==> src/rtl/clock_trigger_decoder.sv <==
`default_nettype none
// ============================================================================
// Module  : clock_trigger_decoder
// Brief   : Recovers one trigger bit per line period from a duty-cycle-
//           modulated clock (short high = 1, long high = 0).
// Revision: 1.0 - initial release
// ============================================================================
module clock_trigger_decoder #(
   parameter int CNT_W      = 8,
   parameter int MIN_PERIOD = 4,
   parameter int MAX_PERIOD = 64,
   parameter int TIMEOUT    = 128
) (
   input  logic        fastclk,
   input  logic        reset,
   input  logic        line_in,
   output logic        bit_valid,
   output logic        bit_data,
   output logic        frame_err,
   output logic        idle,
   output logic        idle_level,
   output logic [15:0] bit_count
);

   localparam logic [CNT_W-1:0] CNT_MAX     = {CNT_W{1'b1}};
   localparam logic [CNT_W-1:0] CNT_ONE     = CNT_W'(1);
   localparam logic [CNT_W-1:0] TIMEOUT_M1  = CNT_W'(TIMEOUT - 1);
   localparam logic [CNT_W:0]   MIN_P       = (CNT_W + 1)'(MIN_PERIOD);
   localparam logic [CNT_W:0]   MAX_P       = (CNT_W + 1)'(MAX_PERIOD);

   logic             s1;
   logic             s2;
   logic             s3;
   logic             rise;
   logic             armed;
   logic [CNT_W-1:0] period_cnt;
   logic [CNT_W-1:0] high_cnt;
   logic [CNT_W-1:0] period_next;
   logic [CNT_W-1:0] high_next;
   logic [CNT_W:0]   period_ext;
   logic [CNT_W:0]   high_x2;
   logic             period_ok;

   assign rise = s2 & ~s3;

   // Both counters saturate so a dead line cannot wrap back into a legal period.
   assign period_next = (period_cnt == CNT_MAX) ? CNT_MAX : period_cnt + CNT_ONE;
   assign high_next   = (s2 && (high_cnt != CNT_MAX)) ? high_cnt + CNT_ONE : high_cnt;

   // The duty comparison is done one bit wider so 2*H never overflows.
   assign period_ext = {1'b0, period_cnt};
   assign high_x2    = {high_cnt, 1'b0};
   assign period_ok  = (period_ext >= MIN_P) && (period_ext <= MAX_P);

   always_ff @(posedge fastclk or posedge reset) begin
      if (reset) begin
         s1 <= 1'b0;
         s2 <= 1'b0;
         s3 <= 1'b0;
      end else begin
         s1 <= line_in;
         s2 <= s1;
         s3 <= s2;
      end
   end

   always_ff @(posedge fastclk or posedge reset) begin
      if (reset) begin
         period_cnt <= '0;
         high_cnt   <= '0;
      end else if (rise) begin
         period_cnt <= CNT_ONE;
         high_cnt   <= CNT_ONE;
      end else begin
         period_cnt <= period_next;
         high_cnt   <= high_next;
      end
   end

   always_ff @(posedge fastclk or posedge reset) begin
      if (reset) begin
         armed      <= 1'b0;
         idle       <= 1'b0;
         idle_level <= 1'b0;
      end else if (rise) begin
         armed <= 1'b1;
         idle  <= 1'b0;
      end else if (period_cnt == TIMEOUT_M1) begin
         armed      <= 1'b0;
         idle       <= 1'b1;
         idle_level <= s2;
      end
   end

   // The first rise after reset or idle only opens a measurement window.
   always_ff @(posedge fastclk or posedge reset) begin
      if (reset) begin
         bit_valid <= 1'b0;
         bit_data  <= 1'b0;
         frame_err <= 1'b0;
         bit_count <= '0;
      end else begin
         bit_valid <= 1'b0;
         frame_err <= 1'b0;
         if (rise && armed) begin
            if (!period_ok) begin
               frame_err <= 1'b1;
            end else if (high_x2 < period_ext) begin
               bit_valid <= 1'b1;
               bit_data  <= 1'b1;
               bit_count <= bit_count + 16'd1;
            end else if (high_x2 > period_ext) begin
               bit_valid <= 1'b1;
               bit_data  <= 1'b0;
               bit_count <= bit_count + 16'd1;
            end else begin
               frame_err <= 1'b1;
            end
         end
      end
   end

endmodule
`default_nettype wire

==> config.mk <==
export PLATFORM = asap7
export DESIGN_NAME = clock_trigger_decoder
export DESIGN_NICKNAME = d
export VERILOG_FILES = /design/src/rtl/clock_trigger_decoder.sv
export SDC_FILE = /design/constraint.sdc
export NUM_CORES = 1
export LEC_CHECK = 0
export BUFFER_PORTS_ARGS = -buffer_cell BUFx4_ASAP7_75t_R
export CAP_MARGIN = 30
export CORE_ASPECT_RATIO = 1.1
export CORE_MARGIN = 1
export CORE_UTILIZATION = 60
export CORNER = TC
export CTS_BUF_LIST = BUFx8_ASAP7_75t_R BUFx16f_ASAP7_75t_R
export DETAILED_ROUTE_END_ITERATION = 10
export PLACE_DENSITY = 0.82
export SLEW_MARGIN = 15
export SYNTH_ARGS = -nofsm -noshare
export SYNTH_HDL_FRONTEND = slang
export SYNTH_SLANG_ARGS = --single-unit
==> constraint.sdc <==
# times in ps, capacitances in fF
create_clock -name fastclk -period 930 [get_ports fastclk]
set_clock_uncertainty 20 [all_clocks]
set_input_delay 139.5 -clock fastclk [delete_from_list [all_inputs] [get_ports fastclk]]
set_output_delay 139.5 -clock fastclk [all_outputs]
set_load 3 [all_outputs]
==> results of run 1 <==
[worst paths after layout]
path	start	to	slack [ps]	depth (start not counted)
max reg2reg	period_cnt[2]$_DFF_PP0_	bit_count[10]$_DFFE_PP0P_	584	6
min in group asynchronous	reset	idle_level$_DFFE_PP0P_	114	3
max	period_cnt[2]$_DFF_PP0_	bit_count[10]$_DFFE_PP0P_	584	6
min reg2reg	s1$_DFF_PP0_	s2$_DFF_PP0_	28	1
max in group asynchronous	reset	bit_count[1]$_DFFE_PP0P_	738	3
min	s1$_DFF_PP0_	s2$_DFF_PP0_	28	1
[cell usage after synthesis]
master       instances  share of area (%)
XOR2x2               1               0.50
AO222x2              1               0.55
OA222x2              1               0.55
AO221x1              2               0.92
AO22x1               1               0.41
OR5x1                4                1.5
AND4x1               4                1.3
INVx2                2               0.37
OR4x1               10                3.2
OAI22x1              1               0.46
INVx1               36                4.9
BUFx3                1               0.27
OA21x2               9                2.9
XNOR2x1              9                4.9
AO21x1              13                3.6
DFFASRHQNx1         41                 49
NAND2x1              4                1.1
AOI22x1              3                1.4
AO21x2               1               0.32
BUFx6f               2               0.92
TIEHIx1              1               0.14
AND2x2               8                2.2
OR2x2                3               0.82
BUFx2                3               0.69
XNOR2x2             12                6.0
AOI21x1              4                1.5
OA211x2              1               0.37
OR3x1               14                3.8
AND3x1               6                1.6
NOR3x1               1               0.50
OAI21x1              5                1.8
NOR2x1               6                1.6
[worst max-delay path, stage by stage, from the launching register on]
cell and delay [ps]:
DFFASRHQNx1 83, AND4x1 46, AND4x1 35, OAI21x1 14, AO21x2 47, OR5x1 53, XNOR2x2 30
[kinds of logic after synthesis]
family,Yosys count
AOI/OAI and AO/OA,42
xor gates and xnor gates,22
buffers and inverters,44
DFF,41
other,1
and+or+nand+nor,60
[layout make-up]
class | instances | area share (%)
clock buffer | 6 | 2.74
multi-input combinational | 124 | 36.5
inverter | 38 | 4.42
clock inverter | 2 | 0.419
tap | 56 | 4.27
sequential | 41 | 40.6
timing repair buffer | 24 | 6.36
tie | 41 | 4.68
[layer usage]
layer	track usage [%]	vias to the layer above
M1	-	777
M6	0	0
M5	2.92	0
M3	16.1	99
M4	1.85	15
M2	16.2	1164
M7	0	-
[state kept, by name, indices dropped and copies added, names as in the netlist]
signal and flops:
bit_count 16, period_cnt 8, bit_data 1, high_cnt 8, armed 1, s3 1, idle_level 1, idle 1
bit_valid 1, frame_err 1, s1 1, s2 1
[power by group through the flow]
stage	sequential [mW]	clock (mW)	combinational, mW
floorplan	0.0531	0	0.0544
global placement	0.0567	0	0.0558
detailed placement	0.0567	0	0.0564
CTS	0.0559	0.0411	0.0564
global route	0.0566	0.0424	0.0591
finish	0.0560	0.0406	0.0563
==> results.json, run 1 <==
{
  "detailed_place_hpwl_um": 370,
  "clock_latency_reported_for_the_late_side_of_the_worst_skew_pair_ps": 48,
  "max-cap-violations": 0,
  "gr-usage-all-layers_pct": 7.59,
  "grt_setup_unrepaired": "no",
  "net_switching_mw": 0.0545,
  "netlist-cell-type-count": 32,
  "drt_drc_violations_left": 0,
  "storage_cell_area_um2": 15.5,
  "synth_comb_area_leader": "simple AND/OR/NAND/NOR gates",
  "totalNegativeSetupSlack_ps": 0,
  "finalWeightedCongestion": 0.513,
  "endpoint_kind": "flop",
  "placement.cell_area_um2": 37.1,
  "synthCells": 210,
  "route.top_layer_used": "M5",
  "top_library_cells_by_usage_in_the_layout_fill_and_taps_aside": "DFFASRHQNx1, TIEHIx1, INVx1",
  "power.ir.vdd_worst_mv": 1.26,
  "swShare_pct": 35.7,
  "finalCoreUtilization_pct": 73.3,
  "required_ps": 941,
  "share_clk_of_total_power_pct": 26.5,
  "synth-compound-area-share_pct": 14.7,
  "clk_transition_reported_paths_ps": 16,
  "post_drt_via_cell_ratio": 6.19,
  "grt_max_degree": 42,
  "stdcell_count": 332,
  "finalPower_mw": 0.153,
  "period_share_pct": 37.2,
  "port_buffer_count": 23,
  "detail_route.wirelength.m2_um": 173,
  "num-fill-cells": 289,
  "p_int_mw": 0.0983,
  "die_wd_um": 8.95,
  "dp_slack_ps": 585,
  "finalWorstPathRequiredPeriod_ps": 346,
  "start_util_pct": 61.0,
  "p_comb_share_pct": 36.8,
  "grt_pass1_wl_um": 830,
  "cts_hold_buf": 0,
  "yosys_warnings": 1,
  "design.portCount": 24,
  "pwr_density_cell_nw_per_um2": 3990,
  "drt_wl_total_um": 489,
  "timing_worst_slew_pin_value_ps": 132,
  "design.core.area_um2": 52.3,
  "post_place_cells": 324,
  "cts-root-to-sink-buffers": 2,
  "cts_buffers": 5,
  "setup.worst_path.start_class": "flop",
  "maxSlewViolCount": 0,
  "postCtsResizedCells": 0,
  "synthesis.area_um2": 31.9,
  "multi_input_comb_area_um2": 14.0,
  "synth-seq-cells": 41,
  "first_global_vias": 1888,
  "worst_ep_arrival_time_ps": 357,
  "slew_headroom_pct": 58.8,
  "run_status": "finished, final reports clean",
  "fin_ws_ps": 584,
  "detailroute.via_count": 2055,
  "routed_wire_length_per_instance_um": 1.47,
  "grt-ovfl-total": 0,
  "seq_power_share_pct": 36.6,
  "cts_tree": "done",
  "num_rows": 28,
  "syn2layout_area_growth_pct": 20.2,
  "insertedDiodeCount": 0,
  "synth_sequential_area_ratio_pct": 48.8,
  "synth_xor_area_share_pct": 11.5,
  "finalHoldViolations": 0,
  "yosys.area_share.adder_pct": 0,
  "fp.dieArea_um2": 86.3,
  "drt.antenna.violating_nets": 0,
  "hold_path.class": "flop to flop",
  "first_iter_violations": 47,
  "avgSynthCellArea_um2": 0.152,
  "synth-simple-area-share_pct": 17.7,
  "hold-worst-slack_ps": 27.6,
  "detailroute.wirelength.m3_um": 261,
  "cts.sink_count": 41,
  "drive_above_1_share_pct": 25.7,
  "finish.instance_area_um2": 38.3,
  "setup_violations": 0,
  "p_leak_nw": 28.3,
  "drt_pass1_iterations": 3,
  "critPathMaxFanout": 16,
  "floorplan.die.height_um": 9.64,
  "path_class": "flop to flop",
  "finish.net_count": 278,
  "routed-wl-m4_um": 40,
  "htreeDepth": 2,
  "maxClockFrequency_ghz": 2.89,
  "cts_setup_buffers": 0,
  "root_buffer": "BUFx8"
}
Power figures use the tool's default switching activity.
==> inputs of run 2 (changes only) <==
--- a/config.mk
+++ b/config.mk
@@ -5,6 +5,7 @@
 export SDC_FILE = /design/constraint.sdc
 export NUM_CORES = 1
 export LEC_CHECK = 0
+export ABC_AREA = 1
 export BUFFER_PORTS_ARGS = -buffer_cell BUFx4_ASAP7_75t_R
 export CAP_MARGIN = 30
 export CORE_ASPECT_RATIO = 1.1
@@ -13,7 +14,7 @@
 export CORNER = TC
 export CTS_BUF_LIST = BUFx8_ASAP7_75t_R BUFx16f_ASAP7_75t_R
 export DETAILED_ROUTE_END_ITERATION = 10
-export PLACE_DENSITY = 0.82
+export PLACE_DENSITY = 0.81
 export SLEW_MARGIN = 15
 export SYNTH_ARGS = -nofsm -noshare
 export SYNTH_HDL_FRONTEND = slang
==> constraint.sdc (replaced) <==
# times in ps, capacitances in fF
create_clock -name fastclk -period 330 [get_ports fastclk]
set_clock_uncertainty 20 [all_clocks]
set_input_delay 49.5 -clock fastclk [delete_from_list [all_inputs] [get_ports fastclk]]
set_output_delay 49.5 -clock fastclk [all_outputs]
set_load 3 [all_outputs]
==> results.json, run 2 <==
{
  "slew_headroom_pct": 51.8,
  "critPathMaxFanout": 10,
  "clk_transition_reported_paths_ps": 18,
  "setup_violations": 0,
  "synthesis.area_um2": 41.8,
  "finalHoldViolations": 0,
  "netlist_top_cells_area": "DFFASRHQNx1, OAI21x1, NOR2x1",
  "grt_setup_unrepaired": "no",
  "endpoint_kind": "flop",
  "finish.instance_area_um2": 48.2,
  "yosys_warnings": 1,
  "worst_ep_arrival_time_ps": 316,
  "synth_sequential_area_ratio_pct": 37.2,
  "yosys-top-cells-count": "INVx1, DFFASRHQNx1, OAI21x1",
  "first_global_vias": 2441,
  "path_class": "flop to flop",
  "finalWorstPathRequiredPeriod_ps": 307,
  "detailed_place_hpwl_um": 487,
  "grt_pass1_wl_um": 1080,
  "grt-ovfl-total": 0,
  "post_place_cells": 425,
  "ff2ff_path_depth": 8,
  "drive_above_1_share_pct": 27.6,
  "period_share_pct": 93.1,
  "postSynth.asyncResetShare_pct": 100,
  "num-fill-cells": 359,
  "storage_cell_area_um2": 15.5,
  "drt.antenna.violating_nets": 0,
  "cts.sink_count": 41,
  "post-synth-top-count-cell": "INVx1",
  "timing_worst_slew_pin_value_ps": 154,
  "grt_max_degree": 42,
  "layout_top_registers": "bit_count x16, high_cnt x8, period_cnt x8",
  "maxClockFrequency_ghz": 3.25,
  "finalWeightedCongestion": 0.537,
  "htreeDepth": 2,
  "start_util_pct": 61.3,
  "fp.dieArea_um2": 107,
  "syn2layout_area_growth_pct": 15.4,
  "stdcell_count": 434,
  "largest_register_ff_count": 16,
  "drt_pass1_iterations": 3,
  "maxSlewViolCount": 0,
  "port_buffer_count": 23,
  "post_drt_via_cell_ratio": 5.88,
  "finish.net_count": 372,
  "die_wd_um": 9.96,
  "root_buffer": "BUFx8",
  "gr-usage-all-layers_pct": 7.87,
  "cts_setup_buffers": 0,
  "required_ps": 339,
  "run_status": "finished, final reports clean",
  "synth_area_leader_cell": "DFFASRHQNx1",
  "design.core.area_um2": 68.1,
  "final_common_cell": "INVx1",
  "biggest_register": "bit_count",
  "detailroute.via_count": 2554,
  "cts_tree": "done",
  "avgSynthCellArea_um2": 0.140,
  "cts_buffers": 5,
  "netlist.area_leader.share_pct": 37.2,
  "clock_latency_reported_for_the_late_side_of_the_worst_skew_pair_ps": 49,
  "synth-seq-cells": 41,
  "design.portCount": 24,
  "finalCoreUtilization_pct": 70.8,
  "num_rows": 32,
  "hold_path.class": "input port to flop",
  "setup.worst_path.start_class": "flop",
  "floorplan.die.height_um": 10.8,
  "ff2ff_setup_slack_ps": 23,
  "netlist-cell-type-count": 32,
  "drt_drc_violations_left": 0,
  "totalNegativeSetupSlack_ps": 0,
  "synthCells": 299,
  "yosys_most_used_dff": "DFFASRHQNx1",
  "pwr_density_cell_nw_per_um2": 10700,
  "max-cap-violations": 0,
  "first_iter_violations": 67,
  "drt_wl_total_um": 626,
  "routed_wire_length_per_instance_um": 1.44,
  "multi_input_comb_area_um2": 21.7,
  "r2r-end": "bit_count[0]$_DFFE_PP0P_",
  "hold-worst-slack_ps": 4.96,
  "cts-root-to-sink-buffers": 2,
  "cp-startpoint": "period_cnt[1]$_DFF_PP0_",
  "timing.rr.start": "period_cnt[1]$_DFF_PP0_",
  "insertedDiodeCount": 0,
  "placement.cell_area_um2": 47.0,
  "power.ir.vdd_worst_mv": 4.16,
  "top_library_cells_by_usage_in_the_layout_fill_and_taps_aside": "INVx1, DFFASRHQNx1, TIEHIx1",
  "critPathCapture": "bit_count[0]$_DFFE_PP0P_",
  "p_leak_nw": 37.9
}
==> run 2: timing repair <==
item,in CTS,in global routing
gates resized for setup,0,0
endpoints found under the hold margin,1,0
hold buffers,1,0
==> run 2: cell type report <==
cell class / instances / area share (%)
inverter: 51 / 4.90
sequential: 41 / 32.2
tap: 64 / 3.87
clock buffer: 5 / 1.81
multi-input combinational: 190 / 45.0
clock inverter: 3 / 0.423
timing repair buffer: 39 / 7.99
tie: 41 / 3.72
==> run 2: report_power, final <==
group | leakage, nW | internal (mW) | total [mW] | switching [mW]
Sequential | 6.26 | 0.127 | 0.156 | 0.0290
Clock | 1.40 | 0.0548 | 0.106 | 0.0516
Combinational | 30.3 | 0.103 | 0.251 | 0.149
==> run 2: kinds of logic after synthesis <==
logic type | share of synthesized area [%]
and+or+nand+nor | 24.4
AOI/OAI and AO/OA | 20.0
buffers and inverters | 10.7
DFF | 37.2
xor gates and xnor gates | 7.02
adders and majority gates | 0.628
other | 0.105
==> run 2: how the worst min path moves through the flow <==
stage                       startpoint  cells after the start           end
after floorplan                line_in                      0  s1$_DFF_PP0_
after global placement    s1$_DFF_PP0_                      1  s2$_DFF_PP0_
after detailed placement  s1$_DFF_PP0_                      1  s2$_DFF_PP0_
after CTS                      line_in                      2  s1$_DFF_PP0_
after global routing           line_in                      2  s1$_DFF_PP0_
final                          line_in                      2  s1$_DFF_PP0_
==> run 2: routing by layer <==
layer,wire length [um],vias up,part of all wire (%),global-route usage [%]
M7,0,-,0,0
M6,0,0,0,0
M5,17,0,2.7,2.23
M4,37,17,5.9,1.95
M3,357,92,57,18.6
M2,214,1422,34,15.1
M1,-,1023,-,-
==> run 2: per-stage QoR <==
step / setup slack [ps] / power [mW]
2_1_floorplan: 27.3 / 0.387
6_report: 22.8 / 0.513
5_1_grt: 11.5 / 0.533
4_1_cts: 22.0 / 0.516
3_5_place_dp: 20.6 / 0.410
3_3_place_gp: 23.6 / 0.407
==> run 2: worst max-delay path, stage by stage, from the launching register on <==
cell and delay [ps]:
DFFASRHQNx1 95, INVx1 24, AOI21x1 14, NAND3x1 22, NOR2x1 20, AOI21x1 23
BUFx3 37, NAND3x1 16, NAND2x1 14
